==> src/rtl/color_pkg.sv <==
// Shared colour/filter codes, ASCII message bytes and state encodings for the
// colour detector and its UART event reporter.
package color_pkg;

    localparam logic [1:0] COLOR_NONE  = 2'd0;
    localparam logic [1:0] COLOR_RED   = 2'd1;
    localparam logic [1:0] COLOR_GREEN = 2'd2;
    localparam logic [1:0] COLOR_BLUE  = 2'd3;

    localparam logic [1:0] FILT_RED    = 2'd0;
    localparam logic [1:0] FILT_BLUE   = 2'd1;
    localparam logic [1:0] FILT_CLEAR  = 2'd2;
    localparam logic [1:0] FILT_GREEN  = 2'd3;

    localparam logic [7:0] ASC_R  = 8'h52;
    localparam logic [7:0] ASC_G  = 8'h47;
    localparam logic [7:0] ASC_B  = 8'h42;
    localparam logic [7:0] ASC_CR = 8'h0D;
    localparam logic [7:0] ASC_LF = 8'h0A;

    typedef enum logic [1:0] {TX_IDLE, TX_START, TX_DATA, TX_STOP} tx_state_e;
    typedef enum logic       {SEQ_IDLE, SEQ_SEND} seq_state_e;

    // Byte idx (0..2) of the report message for colour col.
    function automatic logic [7:0] msg_byte(input logic [1:0] col, input logic [1:0] idx);
        logic [7:0] b;
        b = ASC_LF;
        if (idx == 2'd0) begin
            case (col)
                COLOR_RED:   b = ASC_R;
                COLOR_GREEN: b = ASC_G;
                COLOR_BLUE:  b = ASC_B;
                default:     b = 8'h00;
            endcase
        end else if (idx == 2'd1) begin
            b = ASC_CR;
        end
        return b;
    endfunction

endpackage

==> src/rtl/uart_tx_byte.sv <==
// 8N1 transmitter for a single byte. A start accepted in the last stop-bit
// cycle chains straight into the next start bit with no idle gap.
module uart_tx_byte
    import color_pkg::*;
#(
    parameter int CLKS_PER_BIT = 104
) (
    input  logic       clk,
    input  logic       rst,
    input  logic       start,
    input  logic [7:0] data,
    output logic       tx,
    output logic       done
);

    localparam int CW = $clog2(CLKS_PER_BIT);
    localparam logic [CW-1:0] LAST = CW'(CLKS_PER_BIT - 1);

    tx_state_e     state_q, state_d;
    logic [CW-1:0] cnt_q, cnt_d;
    logic [2:0]    bit_q, bit_d;
    logic [7:0]    sh_q, sh_d;
    logic          last;

    always_ff @(posedge clk or posedge rst) begin
        if (rst) begin
            state_q <= TX_IDLE;
            cnt_q   <= '0;
            bit_q   <= '0;
            sh_q    <= '0;
        end else begin
            state_q <= state_d;
            cnt_q   <= cnt_d;
            bit_q   <= bit_d;
            sh_q    <= sh_d;
        end
    end

    assign last = (cnt_q == LAST);

    always_comb begin
        state_d = state_q;
        cnt_d   = (state_q == TX_IDLE) ? '0 : cnt_q + 1'b1;
        bit_d   = bit_q;
        sh_d    = sh_q;
        done    = 1'b0;
        case (state_q)
            TX_IDLE: begin
                if (start) begin
                    state_d = TX_START;
                    sh_d    = data;
                end
            end
            TX_START: begin
                if (last) begin
                    state_d = TX_DATA;
                    cnt_d   = '0;
                    bit_d   = '0;
                end
            end
            TX_DATA: begin
                if (last) begin
                    cnt_d = '0;
                    if (bit_q == 3'd7) begin
                        state_d = TX_STOP;
                    end else begin
                        bit_d = bit_q + 1'b1;
                        sh_d  = {1'b0, sh_q[7:1]};
                    end
                end
            end
            TX_STOP: begin
                if (last) begin
                    done  = 1'b1;
                    cnt_d = '0;
                    if (start) begin
                        state_d = TX_START;
                        sh_d    = data;
                    end else begin
                        state_d = TX_IDLE;
                    end
                end
            end
            default: state_d = TX_IDLE;
        endcase
    end

    assign tx = (state_q == TX_START) ? 1'b0 :
                (state_q == TX_DATA)  ? sh_q[0] : 1'b1;

endmodule

==> src/rtl/color_event_uart.sv <==
// Confirms detector colours over consecutive rounds and reports each newly
// confirmed non-zero colour as "<R|G|B>\r\n" on an 8N1 UART line.
module color_event_uart
    import color_pkg::*;
#(
    parameter int CONFIRM_CNT  = 3,
    parameter int CLKS_PER_BIT = 104
) (
    input  logic       clk_1MHz,
    input  logic       rst,
    input  logic [1:0] filter,
    input  logic [1:0] color,
    output logic       tx,
    output logic       busy,
    output logic [1:0] stable_color,
    output logic       event_pulse
);

    localparam logic [3:0] LIM = 4'(CONFIRM_CNT);

    logic [1:0] filter_q;
    logic [1:0] cand_q, cand_d;
    logic [3:0] run_q, run_d;
    logic [1:0] stable_q, stable_d;
    logic       pulse_q, pulse_d;
    seq_state_e seq_q, seq_d;
    logic [1:0] idx_q, idx_d;
    logic [1:0] col_q, col_d;
    logic       pend_vld_q, pend_vld_d;
    logic [1:0] pend_col_q, pend_col_d;
    logic       sample, hit, byte_start, byte_done;
    logic [7:0] byte_data;

    always_ff @(posedge clk_1MHz or posedge rst) begin
        if (rst) begin
            filter_q   <= FILT_RED;
            cand_q     <= COLOR_NONE;
            run_q      <= '0;
            stable_q   <= COLOR_NONE;
            pulse_q    <= 1'b0;
            seq_q      <= SEQ_IDLE;
            idx_q      <= '0;
            col_q      <= COLOR_NONE;
            pend_vld_q <= 1'b0;
            pend_col_q <= COLOR_NONE;
        end else begin
            filter_q   <= filter;
            cand_q     <= cand_d;
            run_q      <= run_d;
            stable_q   <= stable_d;
            pulse_q    <= pulse_d;
            seq_q      <= seq_d;
            idx_q      <= idx_d;
            col_q      <= col_d;
            pend_vld_q <= pend_vld_d;
            pend_col_q <= pend_col_d;
        end
    end

    // The detector publishes a fresh colour as it steps from blue to clear.
    assign sample = (filter == FILT_CLEAR) && (filter_q == FILT_BLUE);

    always_comb begin
        cand_d   = cand_q;
        run_d    = run_q;
        stable_d = stable_q;
        pulse_d  = 1'b0;
        hit      = 1'b0;
        if (sample) begin
            if (color == cand_q) begin
                if (run_q != LIM) begin
                    run_d = run_q + 4'd1;
                    hit   = (run_d == LIM);
                end
            end else begin
                cand_d = color;
                run_d  = 4'd1;
                hit    = (LIM == 4'd1);
            end
        end
        if (hit && (cand_d != stable_q)) begin
            stable_d = cand_d;
            pulse_d  = (cand_d != COLOR_NONE);
        end
    end

    // The pulse cycle doubles as the message request; stable_q holds its colour.
    always_comb begin
        seq_d      = seq_q;
        idx_d      = idx_q;
        col_d      = col_q;
        pend_vld_d = pend_vld_q;
        pend_col_d = pend_col_q;
        byte_start = 1'b0;
        case (seq_q)
            SEQ_IDLE: begin
                if (pulse_q) begin
                    seq_d      = SEQ_SEND;
                    idx_d      = 2'd0;
                    col_d      = stable_q;
                    byte_start = 1'b1;
                end
            end
            SEQ_SEND: begin
                if (byte_done && idx_q != 2'd2) begin
                    idx_d      = idx_q + 2'd1;
                    byte_start = 1'b1;
                end else if (byte_done) begin
                    if (pulse_q || pend_vld_q) begin
                        idx_d      = 2'd0;
                        col_d      = pulse_q ? stable_q : pend_col_q;
                        pend_vld_d = 1'b0;
                        byte_start = 1'b1;
                    end else begin
                        seq_d = SEQ_IDLE;
                    end
                end
                if (pulse_q && !(byte_done && idx_q == 2'd2)) begin
                    pend_vld_d = 1'b1;
                    pend_col_d = stable_q;
                end
            end
            default: seq_d = SEQ_IDLE;
        endcase
    end

    assign byte_data = msg_byte(col_d, idx_d);

    uart_tx_byte #(.CLKS_PER_BIT(CLKS_PER_BIT)) u_tx (
        .clk   (clk_1MHz),
        .rst   (rst),
        .start (byte_start),
        .data  (byte_data),
        .tx    (tx),
        .done  (byte_done)
    );

    assign busy         = (seq_q == SEQ_SEND);
    assign stable_color = stable_q;
    assign event_pulse  = pulse_q;

endmodule

==> config.mk <==
export PLATFORM = asap7
export DESIGN_NAME = color_event_uart
export DESIGN_NICKNAME = d
export VERILOG_FILES = /design/src/rtl/color_pkg.sv /design/src/rtl/uart_tx_byte.sv /design/src/rtl/color_event_uart.sv
export SDC_FILE = /design/constraint.sdc
export NUM_CORES = 1
export LEC_CHECK = 0
export BUFFER_PORTS_ARGS = -buffer_cell BUFx4_ASAP7_75t_R
export CAP_MARGIN = 20
export CORE_UTILIZATION = 43
export CORNER = WC
export CTS_CLUSTER_DIAMETER = 8
export DETAILED_ROUTE_END_ITERATION = 6
export GPL_ROUTABILITY_DRIVEN = 0
export PLACE_DENSITY_LB_ADDON = 0.05
export SKIP_CTS_REPAIR_TIMING = 1
export SLEW_MARGIN = 20
export SYNTH_ARGS = -nofsm -noshare
export SYNTH_HDL_FRONTEND = slang
export SYNTH_SLANG_ARGS = --single-unit
==> constraint.sdc <==
# times in ps, capacitances in fF
create_clock -name clk_1MHz -period 620 [get_ports clk_1MHz]
set_clock_uncertainty 20 [all_clocks]
set_input_delay 124 -clock clk_1MHz [delete_from_list [all_inputs] [get_ports clk_1MHz]]
set_output_delay 124 -clock clk_1MHz [all_outputs]
set_load 1 [all_outputs]
==> run metrics, run 1 <==
Post-Syn Area per Cell 0.143 um^2; Die X around 11 um; min-delay src filter[0]; Skew-Pair Late Insertion Delay 79 ps; Yosys reg bits 38; total CTS buffers 5; CP Data Arrival Time 442 ps; period utilization about 95%; I/O pins 11; placement row count 32; FILL cells between 400 and 500; critical path type reg2out; Slew headroom 53.4%; worst vdd ir a little over 0.6 mV; CP max FO 8; M3 wire len around 270 um; full die area 118 um^2; routed length on M4 38 um; largest area contributor in the netlist DFFASRHQNx1; Initial Util about 44%; non-filler cells, final approximately 360; area grow syn2layout 14.7%; Max-Cap Viols 0; distinct cell type count after synthesis 47; remaining global-route overflow 0; ys async rst share 100%; Detailed Place HPWL around 440 um; drt via density 6.47; Storage cell area 14.4 um^2; die height 10.9 um; Worst setup SP type flop; Worst Setup End Kind output pin; nets a little under 300; top_reg_cell synth DFFASRHQNx1; power density cells 2200 nW/um^2; CTS H-Tree Depth 2; final setup fails 0; CTS tree done; register-to-register setup slack 64 ps; Seq/Total Area, Yosys 42.6%; Mapped Area about 34 um^2; M2 WL 260 um; synth warn 1; Placed Instances 344; status complete, no violations; Via Count roughly 2300; antenna-violating nets left 0; top cells by area in the synthesized netlist DFFASRHQNx1 43%, NAND2x1 5.4%, AO21x1 4.1%; core area 76.0 um^2; f_max roughly 1700 MHz; CTS Sinks 38; Bufs on Longest Clock Path 2; Critical R2R Capture u_tx.sh_q[4]$_DFFE_PP0P_; Pleak 421 nW; Port-buffer cells 10; layout cell share with drive strength beyond 1 27.5%; Hold WC Path Type in2reg; worst slew pin tran 149 ps; first-pass GRT wire length 971 um; Synth top area share 42.6%; number of global-route vias before repair 2128; fin crit period about 600 ps; drt total wl 578 um; GRT Total Usage 6.12%; Slew Viols, Final 0; setup tns final 0 ps; DR WL/cell 1.63 um; Post-Synthesis Cells 237; CP required 476 ps; final hold violation count 0; Starting DRT DRC Count 66; DRC viols 0; launch point of the worst reg-to-reg path u_tx.cnt_q[0]$_DFF_PP0_; Root Driver BUFx2; Power Total 0.0000852 W; Hold Path End filter_q[0]$_DFF_PP0_; RSZ-0062 raised after global routing no; clock slew seen by the registers of the worst setup and hold paths 55 ps; footprint of the multi-input gates roughly 17 um^2; # diodes 0; R2R depth 6; largest net degree at the start of global routing 16; hold depth 1; DR pass1 iterations 4
## routing by layer
layer  GRT usage (%)  share of wire, %  vias up
M2              15.3                45     1300
M7                 0                 0        -
M3              11.4                46       94
M1                 -                 -      891
M6                 0                 0        0
M5              1.63               1.9        0
M4              1.64               6.6       12
## cell families after synthesis
family,after synthesis,share of synthesized area [%]
simple gates,80,23.2
compound gates,67,23.3
buf+inv,46,8.41
flops,38,42.6
xor+xnor,5,2.37
other cells,1,0.129
## critical path, cell delays in order (launching register included)
cell and delay (ps):
DFFASRHQNx1 128, BUFx2 57, NAND2x1 68, INVx1 47
AOI21x1 23, BUFx4 38
## synth_stat cells (all sizes together), types with 5 or more instances
cell type and n:
AND2 8, AND3 10, AND4 5, AO21 16
AOI21 8, BUF 12, DFFASRHQN 38, INV 34
NAND2 21, NOR2 8, OA21 9, OA211 11
OAI21 8, OR3 12
## cell usage in the layout, fill, tap and decap left out, types with 8 or more instances in the layout
cell	instances
BUFx2	16
TIEHIx1	38
OA21x2	9
DFFASRHQNx1	38
OAI21x1	8
NAND2x1	21
AO21x1	16
OA211x2	11
AND2x2	8
AOI21x1	8
OR3x1	11
BUFx4	10
AND3x1	9
INVx1	30
## worst max-delay path by stage
stage	depth (start not counted)	slack [ps]	start	to
5_1_grt	5	14	u_tx.state_q[0]$_DFFE_PP0P_	tx
4_1_cts	5	16	u_tx.state_q[0]$_DFFE_PP0P_	tx
6_report	5	34	u_tx.state_q[0]$_DFFE_PP0P_	tx
3_5_place_dp	6	73	u_tx.cnt_q[0]$_DFF_PP0_	u_tx.sh_q[4]$_DFFE_PP0P_
2_1_floorplan	7	75	u_tx.cnt_q[0]$_DFF_PP0_	u_tx.sh_q[4]$_DFFE_PP0P_
3_3_place_gp	6	79	u_tx.cnt_q[0]$_DFF_PP0_	u_tx.sh_q[4]$_DFFE_PP0P_
## report_power, final
part           switching, W  internal, W   total, W
Combinational    0.00000950   0.00000759  0.0000174
Sequential       0.00000260    0.0000369  0.0000396
Clock             0.0000187   0.00000946  0.0000282
## stage by stage
stage	instance area, um^2	hold slack (ps)	util [%]	worst slack, ps
after floorplan	35.4	58.9	-	75.4
after global placement	37.6	63.0	49.5	78.8
after detailed placement	38.0	63.1	49.9	72.5
after CTS	38.5	28.0	50.7	15.6
after global routing	38.8	23.1	51.0	14.0
final	38.8	30.2	51.0	34.0
## flip-flops by register name, indices dropped and copies added, names as in the netlist
name and flops:
u_tx.cnt_q 7, u_tx.sh_q 7, run_q 4, u_tx.bit_q 3, cand_q 2, col_q 2
filter_q 2, idx_q 2, pend_col_q 2, stable_color 2, u_tx.state_q 2, busy 1
event_pulse 1, pend_vld_q 1
## layout make-up
class	instances	area share, %
multi-input cells	152	42.6
flip-flops and latches	38	37.2
clock inverters	1	0.188
well taps	64	4.81
tie cells	38	4.29
clock buffers	7	1.32
repair buffers	21	5.23
inverters	34	4.40
Power figures use the tool's default switching activity.
==> run 2: changes to the inputs <==
GPL_TIMING_DRIVEN = 0   (was unset)
==> run metrics, run 2 (synthesis gave the netlist of run 1 again) <==
status complete, no violations; Root Driver BUFx2; crit path launch u_tx.state_q[0]$_DFFE_PP0P_; Slew Viols, Final 0; DR WL/cell 1.56 um; critical path type reg2out; CP Data Arrival Time 435 ps; f_max approximately 1700 MHz; Detailed Place HPWL 415 um; M3 wire len 259 um; fin crit period between 500 and 600 ps; Initial Util 44.5%; min-delay src filter[0]; DR pass1 iterations 4; # diodes 0; Power Total 0.0000929 W; FILL cells 421; layout cell share with drive strength beyond 1 roughly 28%; placement row count 32; setup tns final 0 ps; CP max FO 10; nets between 200 and 300; Bufs on Longest Clock Path 2; CP required between 400 and 500 ps; remaining global-route overflow 0; Port-buffer cells 10; GRT Total Usage under 10%; area of placed instances 38.7 um^2; Die X 10.9 um; drt via density 6.55; Pleak roughly 450 nW; register-to-register setup slack 44 ps; M2 WL about 260 um; Starting DRT DRC Count 68; full die area approximately 120 um^2; R2R depth 7; area grow syn2layout 17.0%; DRC viols 0; antenna-violating nets left 0; crit path to tx; Critical R2R Capture u_tx.sh_q[4]$_DFFE_PP0P_; period utilization 93.4%; Max-Cap Viols 0; die height 10.9 um; drt total wl 560 um; Worst Setup End Kind output pin; Hold WC Path Type in2reg; Post-Place Setup Slack 52.2 ps; total CTS buffers 5; worst slew pin tran 130 ps; launch point of the worst reg-to-reg path u_tx.cnt_q[0]$_DFF_PP0_; I/O pins 11; footprint of the multi-input gates 16.5 um^2; CTS Sinks 38; Worst setup SP type flop; Finished Cell Area slightly below 40 um^2; power density cells between 2000 and 2500 nW/um^2; CTS H-Tree Depth 2; routed length on M4 between 30 and 40 um; final core utilization 52.0%; first-pass GRT wire length about 960 um; largest net degree at the start of global routing 17; number of global-route vias before repair 2129; Top Registers u_tx.cnt_q x7, u_tx.sh_q x7, run_q x4; most frequent cells in the layout 38 x DFFASRHQNx1, 38 x TIEHIx1, 30 x INVx1; final setup fails 0; final hold violation count 0; Via Count approximately 2300; RSZ-0062 raised after global routing no; worst setup margin slightly above 40 ps; Storage cell area 14.4 um^2; clock slew seen by the registers of the worst setup and hold paths 53 ps; worst vdd ir 0.762 mV; Slew headroom 59.4%; core area 76.0 um^2; Skew-Pair Late Insertion Delay 78 ps; CTS tree done
run 2: where the power goes:
part	internal [W]	switching, W
logic	0.00000823	0.00000957
clock network	0.0000172	0.0000181
registers	0.0000369	0.00000253
total	0.0000623	0.0000302
run 2: worst min path at each step:
| stage | end | depth (start not counted) | slack [ps] |
|---|---|---|---|
| 3_5_place_dp | u_tx.sh_q[5]$_DFFE_PP0P_ | 1 | 64 |
| 4_1_cts | filter_q[0]$_DFF_PP0_ | 1 | 28 |
| 6_report | filter_q[0]$_DFF_PP0_ | 1 | 31 |
| 3_3_place_gp | u_tx.sh_q[5]$_DFFE_PP0P_ | 1 | 64 |
| 2_1_floorplan | u_tx.sh_q[5]$_DFFE_PP0P_ | 1 | 59 |
| 5_1_grt | filter_q[0]$_DFF_PP0_ | 1 | 24 |
run 2: worst max-delay path, cell delays in order (launching register included):
cell         delay [ps]
DFFASRHQNx1         111
BUFx5                57
INVx1                45
NAND2x1              38
INVx1                40
AOI21x1              21
BUFx4                43
run 2: layout make-up:
type	count	area share, %
Multi-Input combinational cell	152	41.8
Sequential cell	38	36.4
Tap cell	64	4.72
Inverter	34	4.31
Tie cell	38	4.20
Timing Repair Buffer	12	3.61
Buffer	12	2.91
Clock buffer	8	2.06
run 2: per-layer routing:
layer | global-route usage (%) | share of wire (%) | up-vias
M1 | - | - | 897
M6 | 0 | 0 | 0
M3 | 11.1 | 46 | 95
M4 | 1.64 | 5.7 | 14
M5 | 1.63 | 2.0 | 0
M7 | 0 | 0 | -
M2 | 15.7 | 46 | 1339
run 2: stage by stage:
step / instances / hold WS (ps)
after floorplan: 274 / 58.9
after global placement: 348 / 63.9
after detailed placement: 350 / 63.8
after CTS: 358 / 28.0
after global routing: 358 / 23.8
final: 358 / 31.4
==> run 3: changes to the inputs <==
PLACE_DENSITY_LB_ADDON = unset   (was 0.05)
==> run metrics, run 3 (synthesis gave the netlist of run 1 again) <==
CP Data Arrival Time 433 ps; Worst setup SP type flop; most frequent cells in the layout 38 x DFFASRHQNx1, 38 x TIEHIx1, 30 x INVx1; # diodes 0; NetSw between 0.00002 and 0.00003 W; R2R depth 7; Bufs on Longest Clock Path 2; layout cell share with drive strength beyond 1 between 20% and 30%; final setup fails 0; Detailed Place HPWL 414 um; Cell Int Power 0.0000623 W; power density cells roughly 2300 nW/um^2; final core utilization 52.0%; remaining global-route overflow 0; clock slew seen by the registers of the worst setup and hold paths 51 ps; CTS tree done; Initial Util 44.5%; Port-buffer cells 10; final hold violation count 0; Slew headroom roughly three fifths; Die X 10.9 um; die height 10.9 um; Storage cell area between 10 and 15 um^2; register-to-register setup slack around 53 ps; CP most frequent cell INVx1; RSZ-0062 raised after global routing no; setup tns final 0 ps; Worst path max stage delay 111 ps; hold depth 1; Starting DRT DRC Count 87; critical path cell sequence BUFx5, INVx1, NAND2x1, INVx1, AOI21x1, BUFx4; Critical R2R Capture u_tx.sh_q[4]$_DFFE_PP0P_; Reg power frac a little over two fifths; DRC viols 0; largest net degree at the start of global routing 17; GRT Total Usage around 6%; CP max FO 10; CTS Sinks 38; core area 76.0 um^2; nets 299; total CTS buffers 5; min-delay src filter[0]; CP required 476 ps; Worst Setup End Kind output pin; clock power share 37.8%; placement row count 32; footprint of the multi-input gates 16.5 um^2; f_max 1730 MHz; full die area ~120 um^2; Max-Cap Viols 0; FILL cells 416; worst slew pin tran 129 ps; Comb power frac 19.6%; area grow syn2layout 17.0%; Power Total 0.0000926 W; antenna-violating nets left 0; Switching Share roughly 32%; Slew Viols, Final 0; non-filler cells, final 358; Crit-path slowest cell DFFASRHQNx1; Hold Path End filter_q[0]$_DFF_PP0_; Placed Instances 350; Hold WC Path Type in2reg; number of global-route vias before repair 2116; DR WL/cell 1.56 um; fin crit period around 580 ps; first-pass GRT wire length roughly 950 um; CTS H-Tree Depth 2; launch point of the worst reg-to-reg path u_tx.cnt_q[0]$_DFF_PP0_; DR pass1 iterations 4; status complete, no violations; drt via density 6.45; Skew-Pair Late Insertion Delay 78 ps; Pleak 447 nW; period utilization between 90 and 100%; critical path type reg2out; I/O pins 11; Via Count between 2000 and 2500; Top Registers u_tx.cnt_q x7, u_tx.sh_q x7, run_q x4; Root Driver BUFx2; worst vdd ir about 0.94 mV; drt total wl 559 um
[run 3: cell counts in the layout (fill, tap and decap cells not counted)]
Identical to the previous run, type by type.
[run 3: per-layer routing]
layer / vias up / wire length [um] / GRT usage [%]
M7: - / 0 / 0
M6: 0 / 0 / 0
M5: 0 / 11 / 1.74
M4: 10 / 33 / 1.94
M3: 77 / 263 / 10.8
M2: 1326 / 250 / 15.1
M1: 897 / - / -
[run 3: how the worst max path moves through the flow]
stage	from	end	cells after the start
detailed placement	u_tx.cnt_q[0]$_DFF_PP0_	u_tx.sh_q[4]$_DFFE_PP0P_	7
floorplan	u_tx.cnt_q[0]$_DFF_PP0_	u_tx.sh_q[4]$_DFFE_PP0P_	7
finish	u_tx.state_q[0]$_DFFE_PP0P_	tx	6
global route	u_tx.state_q[0]$_DFFE_PP0P_	tx	6
global placement	u_tx.cnt_q[1]$_DFF_PP0_	u_tx.sh_q[4]$_DFFE_PP0P_	7
CTS	u_tx.state_q[0]$_DFFE_PP0P_	tx	6
[run 3: metrics by stage]
stage	setup WS (ps)	cell area [um^2]	hold slack (ps)
after floorplan	75.4	35.4	58.9
after global placement	54.7	38.3	63.9
after detailed placement	53.1	38.7	64.0
after CTS	38.7	39.6	28.2
after global routing	20.1	39.6	23.6
final	42.6	39.6	32.0
[run 3: final cells by class]
cell class	count	share of cell area [%]
multi-input cells	152	41.8
flip-flops and latches	38	36.4
well taps	64	4.72
inverters	34	4.31
tie cells	38	4.20
repair buffers	12	3.61
plain buffers	12	2.91
clock buffers	8	2.06
[run 3: worst max-delay path: cells and delay by family, from the launching register on]
kind	cells	cell delay, ps
compound gates	1	20
buf+inv	4	185
simple gates	1	38
flops	1	111
[run 3: power groups by stage]
stage	clock, W	sequential, W	combinational [W]
6_report	0.0000350	0.0000395	0.0000181
5_1_grt	0.0000375	0.0000397	0.0000192
4_1_cts	0.0000363	0.0000395	0.0000182
3_5_place_dp	0	0.0000407	0.0000182
3_3_place_gp	0	0.0000407	0.0000174
2_1_floorplan	0	0.0000403	0.0000147
